File: src/rtl/iir_pkg.sv
// Shared types and constants for the iir frame sequencer: sample format,
// controller states and the fixed geometry of buffers and filter timing.
package iir_pkg;
  localparam int W       = 11;
  localparam int MAX_LEN = 128;
  localparam int IIR_LAT = 1;
  localparam int CLR_CYC = 2;

  typedef logic signed [W-1:0] sample_t;

  typedef enum logic [2:0] {
    IDLE  = 3'd0,
    LOAD  = 3'd1,
    CLR   = 3'd2,
    RUN   = 3'd3,
    DRAIN = 3'd4,
    DONE  = 3'd5
  } ctrl_state_t;

  localparam sample_t IMPULSE_VAL = 11'b01111111111;

  // Requested lengths above the buffer depth are clipped to a full buffer.
  function automatic logic [7:0] sat_len(input logic [7:0] len);
    return (len > 8'(MAX_LEN)) ? 8'(MAX_LEN) : len;
  endfunction
endpackage

File: src/rtl/sync_fifo.sv
// First-word-fall-through FIFO: rd_data always shows the oldest entry while not empty.
// A push on a full FIFO is accepted only together with a pop.
module sync_fifo #(
  parameter int WIDTH = 8,
  parameter int DEPTH = 16
) (
  input  logic                         clk,
  input  logic                         rst,
  input  logic                         push,
  input  logic [WIDTH-1:0]             wr_data,
  input  logic                         pop,
  output logic [WIDTH-1:0]             rd_data,
  output logic                         full,
  output logic                         empty,
  output logic [$clog2(DEPTH+1)-1:0]   count
);
  localparam int AW = (DEPTH > 1) ? $clog2(DEPTH) : 1;
  localparam int CW = $clog2(DEPTH + 1);

  logic [WIDTH-1:0] mem [DEPTH];
  logic [AW-1:0]    wr_ptr;
  logic [AW-1:0]    rd_ptr;
  logic             do_push;
  logic             do_pop;

  function automatic logic [AW-1:0] ptr_inc(input logic [AW-1:0] p);
    return (p == AW'(DEPTH - 1)) ? '0 : p + 1'b1;
  endfunction

  assign empty   = (count == '0);
  assign full    = (count == CW'(DEPTH));
  assign do_pop  = pop && !empty;
  assign do_push = push && (!full || do_pop);
  assign rd_data = mem[rd_ptr];

  always_ff @(posedge clk or negedge rst) begin
    if (!rst) begin
      wr_ptr <= '0;
      rd_ptr <= '0;
      count  <= '0;
    end else begin
      if (do_push) wr_ptr <= ptr_inc(wr_ptr);
      if (do_pop)  rd_ptr <= ptr_inc(rd_ptr);
      case ({do_push, do_pop})
        2'b10:   count <= count + 1'b1;
        2'b01:   count <= count - 1'b1;
        default: count <= count;
      endcase
    end
  end

  always_ff @(posedge clk) begin
    if (do_push) mem[wr_ptr] <= wr_data;
  end
endmodule

File: src/rtl/iir_frame_ctrl.sv
// Frame sequencer around a free-running iir filter: load a frame, clear the filter,
// burst the samples back-to-back and queue the filter responses for a consumer.
module iir_frame_ctrl
  import iir_pkg::*;
(
  input  logic         clk,
  input  logic         rst,
  input  logic         start,
  input  logic         impulse_mode,
  input  logic [7:0]   frame_len,
  input  logic         in_valid,
  input  logic [W-1:0] in_data,
  output logic         in_ready,
  output logic         out_valid,
  output logic [W-1:0] out_data,
  input  logic         out_ready,
  output logic         busy,
  output logic         done,
  output logic         iir_rst,
  output logic [W-1:0] iir_x,
  input  logic [W-1:0] iir_z,
  output logic [2:0]   dbg_state
);
  localparam int CCW = $clog2(CLR_CYC) + 1;

  // Both data ports transfer a word on a rising edge where valid && ready; valid must
  // not depend on ready, and out_data stays stable while out_valid is high and unpopped.
  ctrl_state_t      state, state_nxt;
  logic [7:0]       len, len_nxt;
  logic [7:0]       cnt, cnt_nxt;
  logic [7:0]       in_count, loaded_nxt;
  logic             imp;
  logic [CCW-1:0]   clr_cnt;
  logic [IIR_LAT-1:0] lat_sr, lat_nxt;
  logic             issue, in_push, in_pop, out_push, out_pop, out_empty;
  logic [W-1:0]     in_head, x_nxt;
  logic             unused_flags;
  logic             in_full, in_empty, out_full;
  logic [7:0]       out_count;

  assign in_push    = in_valid && in_ready;
  assign in_pop     = issue && !imp;
  assign out_push   = lat_sr[IIR_LAT-1];
  assign out_valid  = !out_empty;
  assign out_pop    = out_valid && out_ready;
  assign loaded_nxt = in_count + {7'd0, in_push};
  assign dbg_state  = state;
  assign unused_flags = &{1'b0, in_full, in_empty, out_full, out_count};

  always_comb begin
    state_nxt = state;
    len_nxt   = len;
    cnt_nxt   = cnt;
    issue     = 1'b0;
    lat_nxt   = (lat_sr << 1) | IIR_LAT'(state == RUN);
    case (state)
      IDLE: if (start) begin
        len_nxt = sat_len(frame_len);
        cnt_nxt = '0;
        if (frame_len == 8'd0)  state_nxt = DONE;
        else if (impulse_mode)  state_nxt = CLR;
        else                    state_nxt = LOAD;
      end
      LOAD:  if (in_push && (loaded_nxt == len)) state_nxt = CLR;
      // The output queue must be empty before a burst so it can absorb a full frame.
      CLR: if ((clr_cnt == CCW'(CLR_CYC - 1)) && out_empty) begin
        state_nxt = RUN;
        issue     = 1'b1;
        cnt_nxt   = 8'd1;
      end
      RUN: if (cnt == len) state_nxt = DRAIN;
           else begin
             issue   = 1'b1;
             cnt_nxt = cnt + 8'd1;
           end
      DRAIN:   if (lat_nxt == '0) state_nxt = DONE;
      DONE:    state_nxt = IDLE;
      default: state_nxt = IDLE;
    endcase
    x_nxt = '0;
    if (issue) x_nxt = imp ? ((state == CLR) ? IMPULSE_VAL : '0) : in_head;
  end

  always_ff @(posedge clk or negedge rst) begin
    if (!rst) begin
      state    <= IDLE;
      len      <= '0;
      cnt      <= '0;
      imp      <= 1'b0;
      clr_cnt  <= '0;
      lat_sr   <= '0;
      in_ready <= 1'b0;
      busy     <= 1'b0;
      done     <= 1'b0;
      iir_rst  <= 1'b1;
      iir_x    <= '0;
    end else begin
      state    <= state_nxt;
      len      <= len_nxt;
      cnt      <= cnt_nxt;
      if (state == IDLE && start) imp <= impulse_mode;
      if (state != CLR)                         clr_cnt <= '0;
      else if (clr_cnt != CCW'(CLR_CYC - 1))    clr_cnt <= clr_cnt + 1'b1;
      lat_sr   <= lat_nxt;
      in_ready <= (state_nxt == LOAD) && (loaded_nxt < len_nxt);
      busy     <= (state_nxt != IDLE);
      done     <= (state_nxt == DONE);
      iir_rst  <= (state_nxt == CLR);
      iir_x    <= x_nxt;
    end
  end

  sync_fifo #(.WIDTH(W), .DEPTH(MAX_LEN)) u_in_buf (
    .clk(clk), .rst(rst), .push(in_push), .wr_data(in_data), .pop(in_pop),
    .rd_data(in_head), .full(in_full), .empty(in_empty), .count(in_count)
  );

  sync_fifo #(.WIDTH(W), .DEPTH(MAX_LEN)) u_out_buf (
    .clk(clk), .rst(rst), .push(out_push), .wr_data(iir_z), .pop(out_pop),
    .rd_data(out_data), .full(out_full), .empty(out_empty), .count(out_count)
  );
endmodule

File: config.mk
export PLATFORM = ihp-sg13g2
export DESIGN_NAME = iir_frame_ctrl
export DESIGN_NICKNAME = d
export VERILOG_FILES = /design/src/rtl/iir_pkg.sv /design/src/rtl/sync_fifo.sv /design/src/rtl/iir_frame_ctrl.sv
export SDC_FILE = /design/constraint.sdc
export NUM_CORES = 2
export LEC_CHECK = 0
export BUFFER_PORTS_ARGS = -buffer_cell sg13g2_buf_2
export CAP_MARGIN = 20
export CORE_MARGIN = 20
export CORE_UTILIZATION = 60
export CTS_CLUSTER_DIAMETER = 60
export DETAILED_ROUTE_END_ITERATION = 10
export PLACE_DENSITY = 0.82
export SYNTH_ARGS = -nofsm -noshare
export SYNTH_HDL_FRONTEND = slang
export SYNTH_SLANG_ARGS = --single-unit
File: constraint.sdc
create_clock -name clk -period 2.73 [get_ports clk]
set_input_delay 0.1365 -clock clk [delete_from_list [all_inputs] [get_ports clk]]
set_output_delay 0.1365 -clock clk [all_outputs]
set_load 0.01 [all_outputs]
# After elaboration in Yosys (flattened, before gate mapping)
# Memory sizes are Yosys's and may differ from the RTL's.
# Index checks and enable logic that the tools add are counted.
# classes
addsub,11
mul,0
div_mod_pow,0
order_cmp,2
eq_ne,25
n_shift,0
muxes,32
bitwise_logic,0
n_reduce_logical,28
# op_table
cell,count
2-to-1 mux 8 bit,6
case mux 8 bit (2 select lines),2
"adder 7 x 1 -> 7 bit, second input constant",4
"== test 7 bit, second input constant",4
2-to-1 mux 7 bit,4
"adder 8 x 1 -> 8 bit, second input constant",3
zero test 8 bit,3
case mux 8 bit (3 select lines),1
2-to-1 mux 11 bit,2
== test 8 bit,2
"== test 8 bit, second input constant",2
"subtractor 8 x 1 -> 8 bit, second input constant",2
2-to-1 mux 3 bit,5
case mux 3 bit (5 select lines),1
logical AND 1 bit,11
2-to-1 mux 10 bit,1
"== test 3 x 2 -> 1 bit, second input constant",3
adder 8 x 1 -> 8 bit,1
"greater-than comparator 8 bit, second input constant",1
less-than comparator 8 bit,1
"== test 2 x 1 -> 1 bit, second input constant",3
"== test 3 x 1 -> 1 bit, second input constant",2
"== test 3 bit, second input constant",2
2-to-1 mux 1 bit,6
other kinds (13),26
# word_totals
regBits,82
latch_bits,0
ram_bits,2816
mem_bits_ro,0
inputBits,36
out_inout_bits,30
word_cells,117
memories,2
# memory_table
memory,words,word_bits,read_ports,rd_clocked_by_memory_dff,write_ports,line,text
u_in_buf.mem,128,11,1,0,1,sync_fifo.sv:20,logic [WIDTH-1:0] mem [DEPTH];
u_out_buf.mem,128,11,1,0,1,sync_fifo.sv:20,

# Logic depth before layout (Yosys ltp)
# depth
depth_word,10
depth_mapped,17

# Hierarchy
# A second synthesis with hierarchy kept.
# unflattened
cells_unflattened,9375
area_unflattened_um2,249573.8
# modules_own_cells
module,n_inst,cells_each,area_per_inst_um2,seq_area_each_um2
sync_fifo,2,4546,122655.1,70054.0
iir_frame_ctrl,1,283,4263.6,1861.6

# Worst setup path before layout
# OpenSTA, ideal clock, no wires.
# synth_path
path_type,reg-to-reg
startpoint,reg u_out_buf.count[0]
endpoint,mem u_in_buf.mem[116][1] (netlist bit)
arrival_time_ns,1.907
t_required_ns,2.612
setup_slack_ns,0.706
stages_incl_launch_ff,17
cell_sequence,dfrbpq_1 buf_8 or4_1 buf_4 nor4_2 nand3_1 buf_4 a21o_1 buf_4 a21o_1 buf_4 or2_1 buf_4 or2_1 buf_1 buf_8 mux2_1
# synth_via
elab_chain_len,10
# synth_lines
item,line,text
from (decl),sync_fifo.sv:15,output logic [$clog2(DEPTH+1)-1:0] count
from (signal assigned),sync_fifo.sv:45,2'b10: count <= count + 1'b1;
from (signal assigned),sync_fifo.sv:46,2'b01: count <= count - 1'b1;
from (signal assigned),sync_fifo.sv:47,default: count <= count;
zero test 8 bit,sync_fifo.sv:30,assign empty = (count == '0);
logical AND 1 bit,iir_frame_ctrl.sv:66,CLR: if ((clr_cnt == CCW'(CLR_CYC - 1)) && out_empty) begin
2-to-1 mux 1 bit,iir_frame_ctrl.sv:66,
case mux 1 bit (2 select lines),iir_frame_ctrl.sv:56,case (state)
logical AND 1 bit,iir_frame_ctrl.sv:42,assign in_pop = issue && !imp;
logical AND 1 bit,sync_fifo.sv:32,assign do_pop = pop && !empty;
logical OR 1 bit,sync_fifo.sv:33,assign do_push = push && (!full || do_pop);
logical AND 1 bit,sync_fifo.sv:33,
2-to-1 mux 1 bit,sync_fifo.sv:53,if (do_push) mem[wr_ptr] <= wr_data;
2-to-1 mux 1 bit (implied by the code),sync_fifo.sv:53,
to (decl),sync_fifo.sv:20,
# Every way passes these cells.

# Final worst setup path
# layout_path
startpoint,reg u_in_buf.rd_ptr[1]
endpoint,reg iir_x[6]
# layout_via
elab_chain_len,3
# layout_lines
item,line,text
from (decl),sync_fifo.sv:22,logic [AW-1:0] rd_ptr;
from (signal assigned),sync_fifo.sv:43,if (do_pop) rd_ptr <= ptr_inc(rd_ptr);
memory (128 x 11 bit),-,
2-to-1 mux 11 bit (2 in a row),iir_frame_ctrl.sv:81,if (issue) x_nxt = imp ? ((state == CLR) ? IMPULSE_VAL : '0) : in_head;
net x_nxt[6],iir_frame_ctrl.sv:36,"logic [W-1:0] in_head, x_nxt;"
to (signal assigned),iir_frame_ctrl.sv:109,iir_x <= x_nxt;
to (decl),iir_frame_ctrl.sv:20,"output logic [W-1:0] iir_x,"
# The timed path passes the listed nets, and every way through them passes these cells.
# A chain may end at the register's enable or synchronous reset.

==> flow_metrics.py <==
metrics = {
    "drt": {
        "routed_wirelength_um": 502000,
        "vias": 84800,
        "wire_per_inst_um": 38.7,
        "viasPerCell": 6.53,
        "drt_pass1_iterations": 5,
        "drc_errors": 0,
        "drtIter0Drc": 5628,
        "ant_nets": 0,
    },
    "logic_synthesis": {
        "synth_area_um2": 247000,
        "synth_ff_type": "dfrbpq_1",
        "synth_area_leaders": "dfrbpq_1 (58%), mux2_1 (21%), mux4_1 (11%)",
        "synthTopCellsByCount": "dfrbpq_1 (2898), mux2_1 (2881), mux4_1 (715)",
        "yosysSeqAreaShare": 0.576,
        "yosysWarningCount": 1,
        "synth_largest_area_cell": "dfrbpq_1",
        "synth_top_cell_area_share": 0.576,
        "syn_inst": 9180,
        "ys_ff_latch": 2898,
        "avgSynthCellArea_um2": 26.9,
        "synth_cell_type_count": 36,
        "yosysMostFrequentCell": "dfrbpq_1",
    },
    "flow_run": {
        "max_cap_viol_count": 0,
    },
    "clock_network": {
        "cts.htree.levels": 6,
        "cts_sinks": 2898,
        "clockRootBuffer": "buf_16",
        "cts_tree": "done",
        "path_clk_slew_ps": 30,
        "clk_latency_ps": 480,
        "clk_path_buf_depth": 4,
        "cts_buffers": 470,
    },
    "floorplanning": {
        "die_x_um": 681,
        "io_pins": 66,
        "initial_core_util": 0.606,
        "tapCellCount": 0,
        "fp.dieH_um": 681,
        "rows": 168,
        "die_area_um2": 464000,
        "core_area_um2": 407000,
    },
    "placement": {
        "gp_congestion": 0.505,
        "port_buffers": 65,
        "dpl.hpwl_um": 376000,
    },
    "worst_setup_path": {
        "cp_slowest_stage_delay_ps": 450,
        "path_max_fanout": 8,
        "slowest_stage": "nor2b_1",
        "critical_path_buf_inv_count": 5,
        "path_class": "reg -> reg",
        "crit_arrival_ps": 2980,
        "r2r_slack_ps": 80,
        "crit_family": "buffers and inverters",
        "critical_path.cell_chain": "buf_2 -> buf_2 -> nor2b_1 -> buf_4 -> buf_2 -> a221oi_1 -> nor3_1 -> o21ai_1 -> buf_1 -> a22oi_1 -> nand3b_1 -> nand3_1",
        "start_kind": "flip-flop",
        "crit_path_frequent_cell": "buf_2",
        "critical_path_required_ps": 3060,
        "critPathCaptureType": "flip-flop",
    },
    "sta": {
        "finalCriticalPeriod_ps": 2650,
        "setup_viol": 0,
        "rsz0062_at_grt": "true",
        "drv_slew": 0,
        "max_slew.worst_pin.slew_ps": 604,
        "fmax_mhz": 377,
        "finalCritPeriodShare": 0.972,
        "tns_ps": 0,
        "finClkSkew_ps": 21.7,
        "fanout_violations": 1,
        "relSlewSlack": 0.759,
        "finalHoldViolCount": 0,
    },
    "global_route": {
        "antenna_found_initial": 6,
        "grt_max_degree": 17,
        "track_usage": 0.135,
        "grt_pass1_wl_um": 735000,
        "overflow": 0,
        "grt_pass1_vias": 89000,
    },
    "status": {
        "status": "finished, violations left",
        "violations": "max-fanout violations",
    },
    "min_path": {
        "hold_class": "reg -> reg",
    },
    "pwr": {
        "powerDensity_nw_per_um2": 449,
        "p_leak_nw": 9390,
        "ir_drop_mv": 14.7,
    },
    "final_layout": {
        "final_layout_size_suffix_gt1_frac": 0.0842,
        "nets": 12900,
        "nFillCells": 15100,
        "area_growth_pct": 19.1,
        "fin_util": 0.722,
    },
}
-- kinds of logic (layout without fill, tap and decap cells) --
family / Yosys count / in the layout / synth area share
and+or+nand+nor: 979 / 979 / 0.0351
AOI/OAI and AO/OA: 536 / 536 / 0.0224
DFF: 2898 / 2898 / 0.576
other: 1 / 2817 / 0.0000294
xor gates and xnor gates: 57 / 57 / 0.00335
muxes: 3596 / 3596 / 0.322
buffers and inverters: 1113 / 2090 / 0.0412
-- layer usage --
layer	vias up	wire (um)	global-route usage
Metal2	40800	269000	0.340
Metal4	47	26400	0.00991
Metal1	41200	-	-
Metal3	2663	207000	0.202
Metal5	-	386	0.0000433
-- through the flow --
stage	total power, mW	instance area [um^2]	setup WS [ps]	hold slack [ps]	std cells
after floorplan	84.1	267000	706	232	12000
after global placement	90.9	269000	101	257	12300
after detailed placement	91.3	269000	59.2	264	12300
after CTS	131	293000	-60.1	101	13000
after global routing	135	294000	-100	123	13000
final	132	294000	75.8	267	13000
-- worst paths after layout --
path | from | end | depth (start not counted)
max | u_in_buf.rd_ptr[1] | iir_x[6] | 12
min in group asynchronous | rst | u_out_buf.rd_ptr[2] | 2
max in group asynchronous | rst | cnt[7] | 5
min | clr_cnt[0] | clr_cnt[1] | 1
max reg2reg | u_in_buf.rd_ptr[1] | iir_x[6] | 12
min reg2reg | clr_cnt[0] | clr_cnt[1] | 1
-- power by group --
part / total, mW / internal (mW) / switching, mW
sequential: 63.4 / 62.0 / 1.43
clock: 39.9 / 26.5 / 13.3
combinational: 28.7 / 16.2 / 12.4
-- cells in the final DEF, fill, tap and decap left out, types with 23 or more instances in the layout --
cell type,netlist,final
dfrbpq_1,2898,2894
mux2_1,2881,2871
tiehi,1,2816
buf_1,672,956
mux4_1,715,715
buf_16,6,502
buf_2,241,333
o21ai_1,262,262
nor2_1,238,237
nand2b_1,238,237
nand2_1,127,126
a21oi_1,98,95
inv_1,42,86
a221oi_1,82,82
nand3_1,82,82
a22oi_1,75,75
buf_8,43,65
buf_4,109,63
or2_1,57,57
nor2b_1,48,45
dlygate4sd3_1,0,44
nor2_2,41,42
nor3_1,39,39
xnor2_1,34,34
inv_2,0,29
xor2_1,23,23
-- sequential cells by signal (all words and copies together), names as in the netlist, 2 cells and up --
| name | flops |
|---|---|
| dbg_state | 3 |
| clr_cnt | 2 |
| iir_x | 11 |
| u_out_buf.mem | 1408 |
| u_in_buf.rd_ptr | 7 |
| u_out_buf.wr_ptr | 7 |
| u_out_buf.count | 8 |
| u_in_buf.wr_ptr | 7 |
| cnt | 8 |
| u_in_buf.mem | 1408 |
| len | 8 |
| u_in_buf.count | 8 |
| u_out_buf.rd_ptr | 7 |
-- final cells by class --
class                           count  area, um^2  share of cell area
Antenna cell                        1        5.44           0.0000185
Clock buffer                      503       22500              0.0766
Clock inverter                     85         581             0.00198
Inverter                           42         229            0.000778
Multi-Input combinational cell   5168       94600               0.322
Sequential cell                  2898      142000               0.483
Tie cell                         2816       20400              0.0696
Timing Repair Buffer             1460       13400              0.0456
-- worst reg2reg max path: stages, from the launching register on --
cell	delay (ps)
dfrbpq_1	240
buf_2	190
buf_2	140
nor2b_1	450
buf_4	310
buf_2	210
a221oi_1	160
nor3_1	180
o21ai_1	140
buf_1	140
a22oi_1	100
nand3b_1	140
nand3_1	120
-- timing repair --
action	CTS	global route
endpoints found under the setup margin	11	101
endpoints found under the hold margin	245	0
resized for setup	109	59
setup buffers	2	2
hold buffers	44	0
pin swaps	18	16
Note: power is estimated with default switching activity, not from simulation.
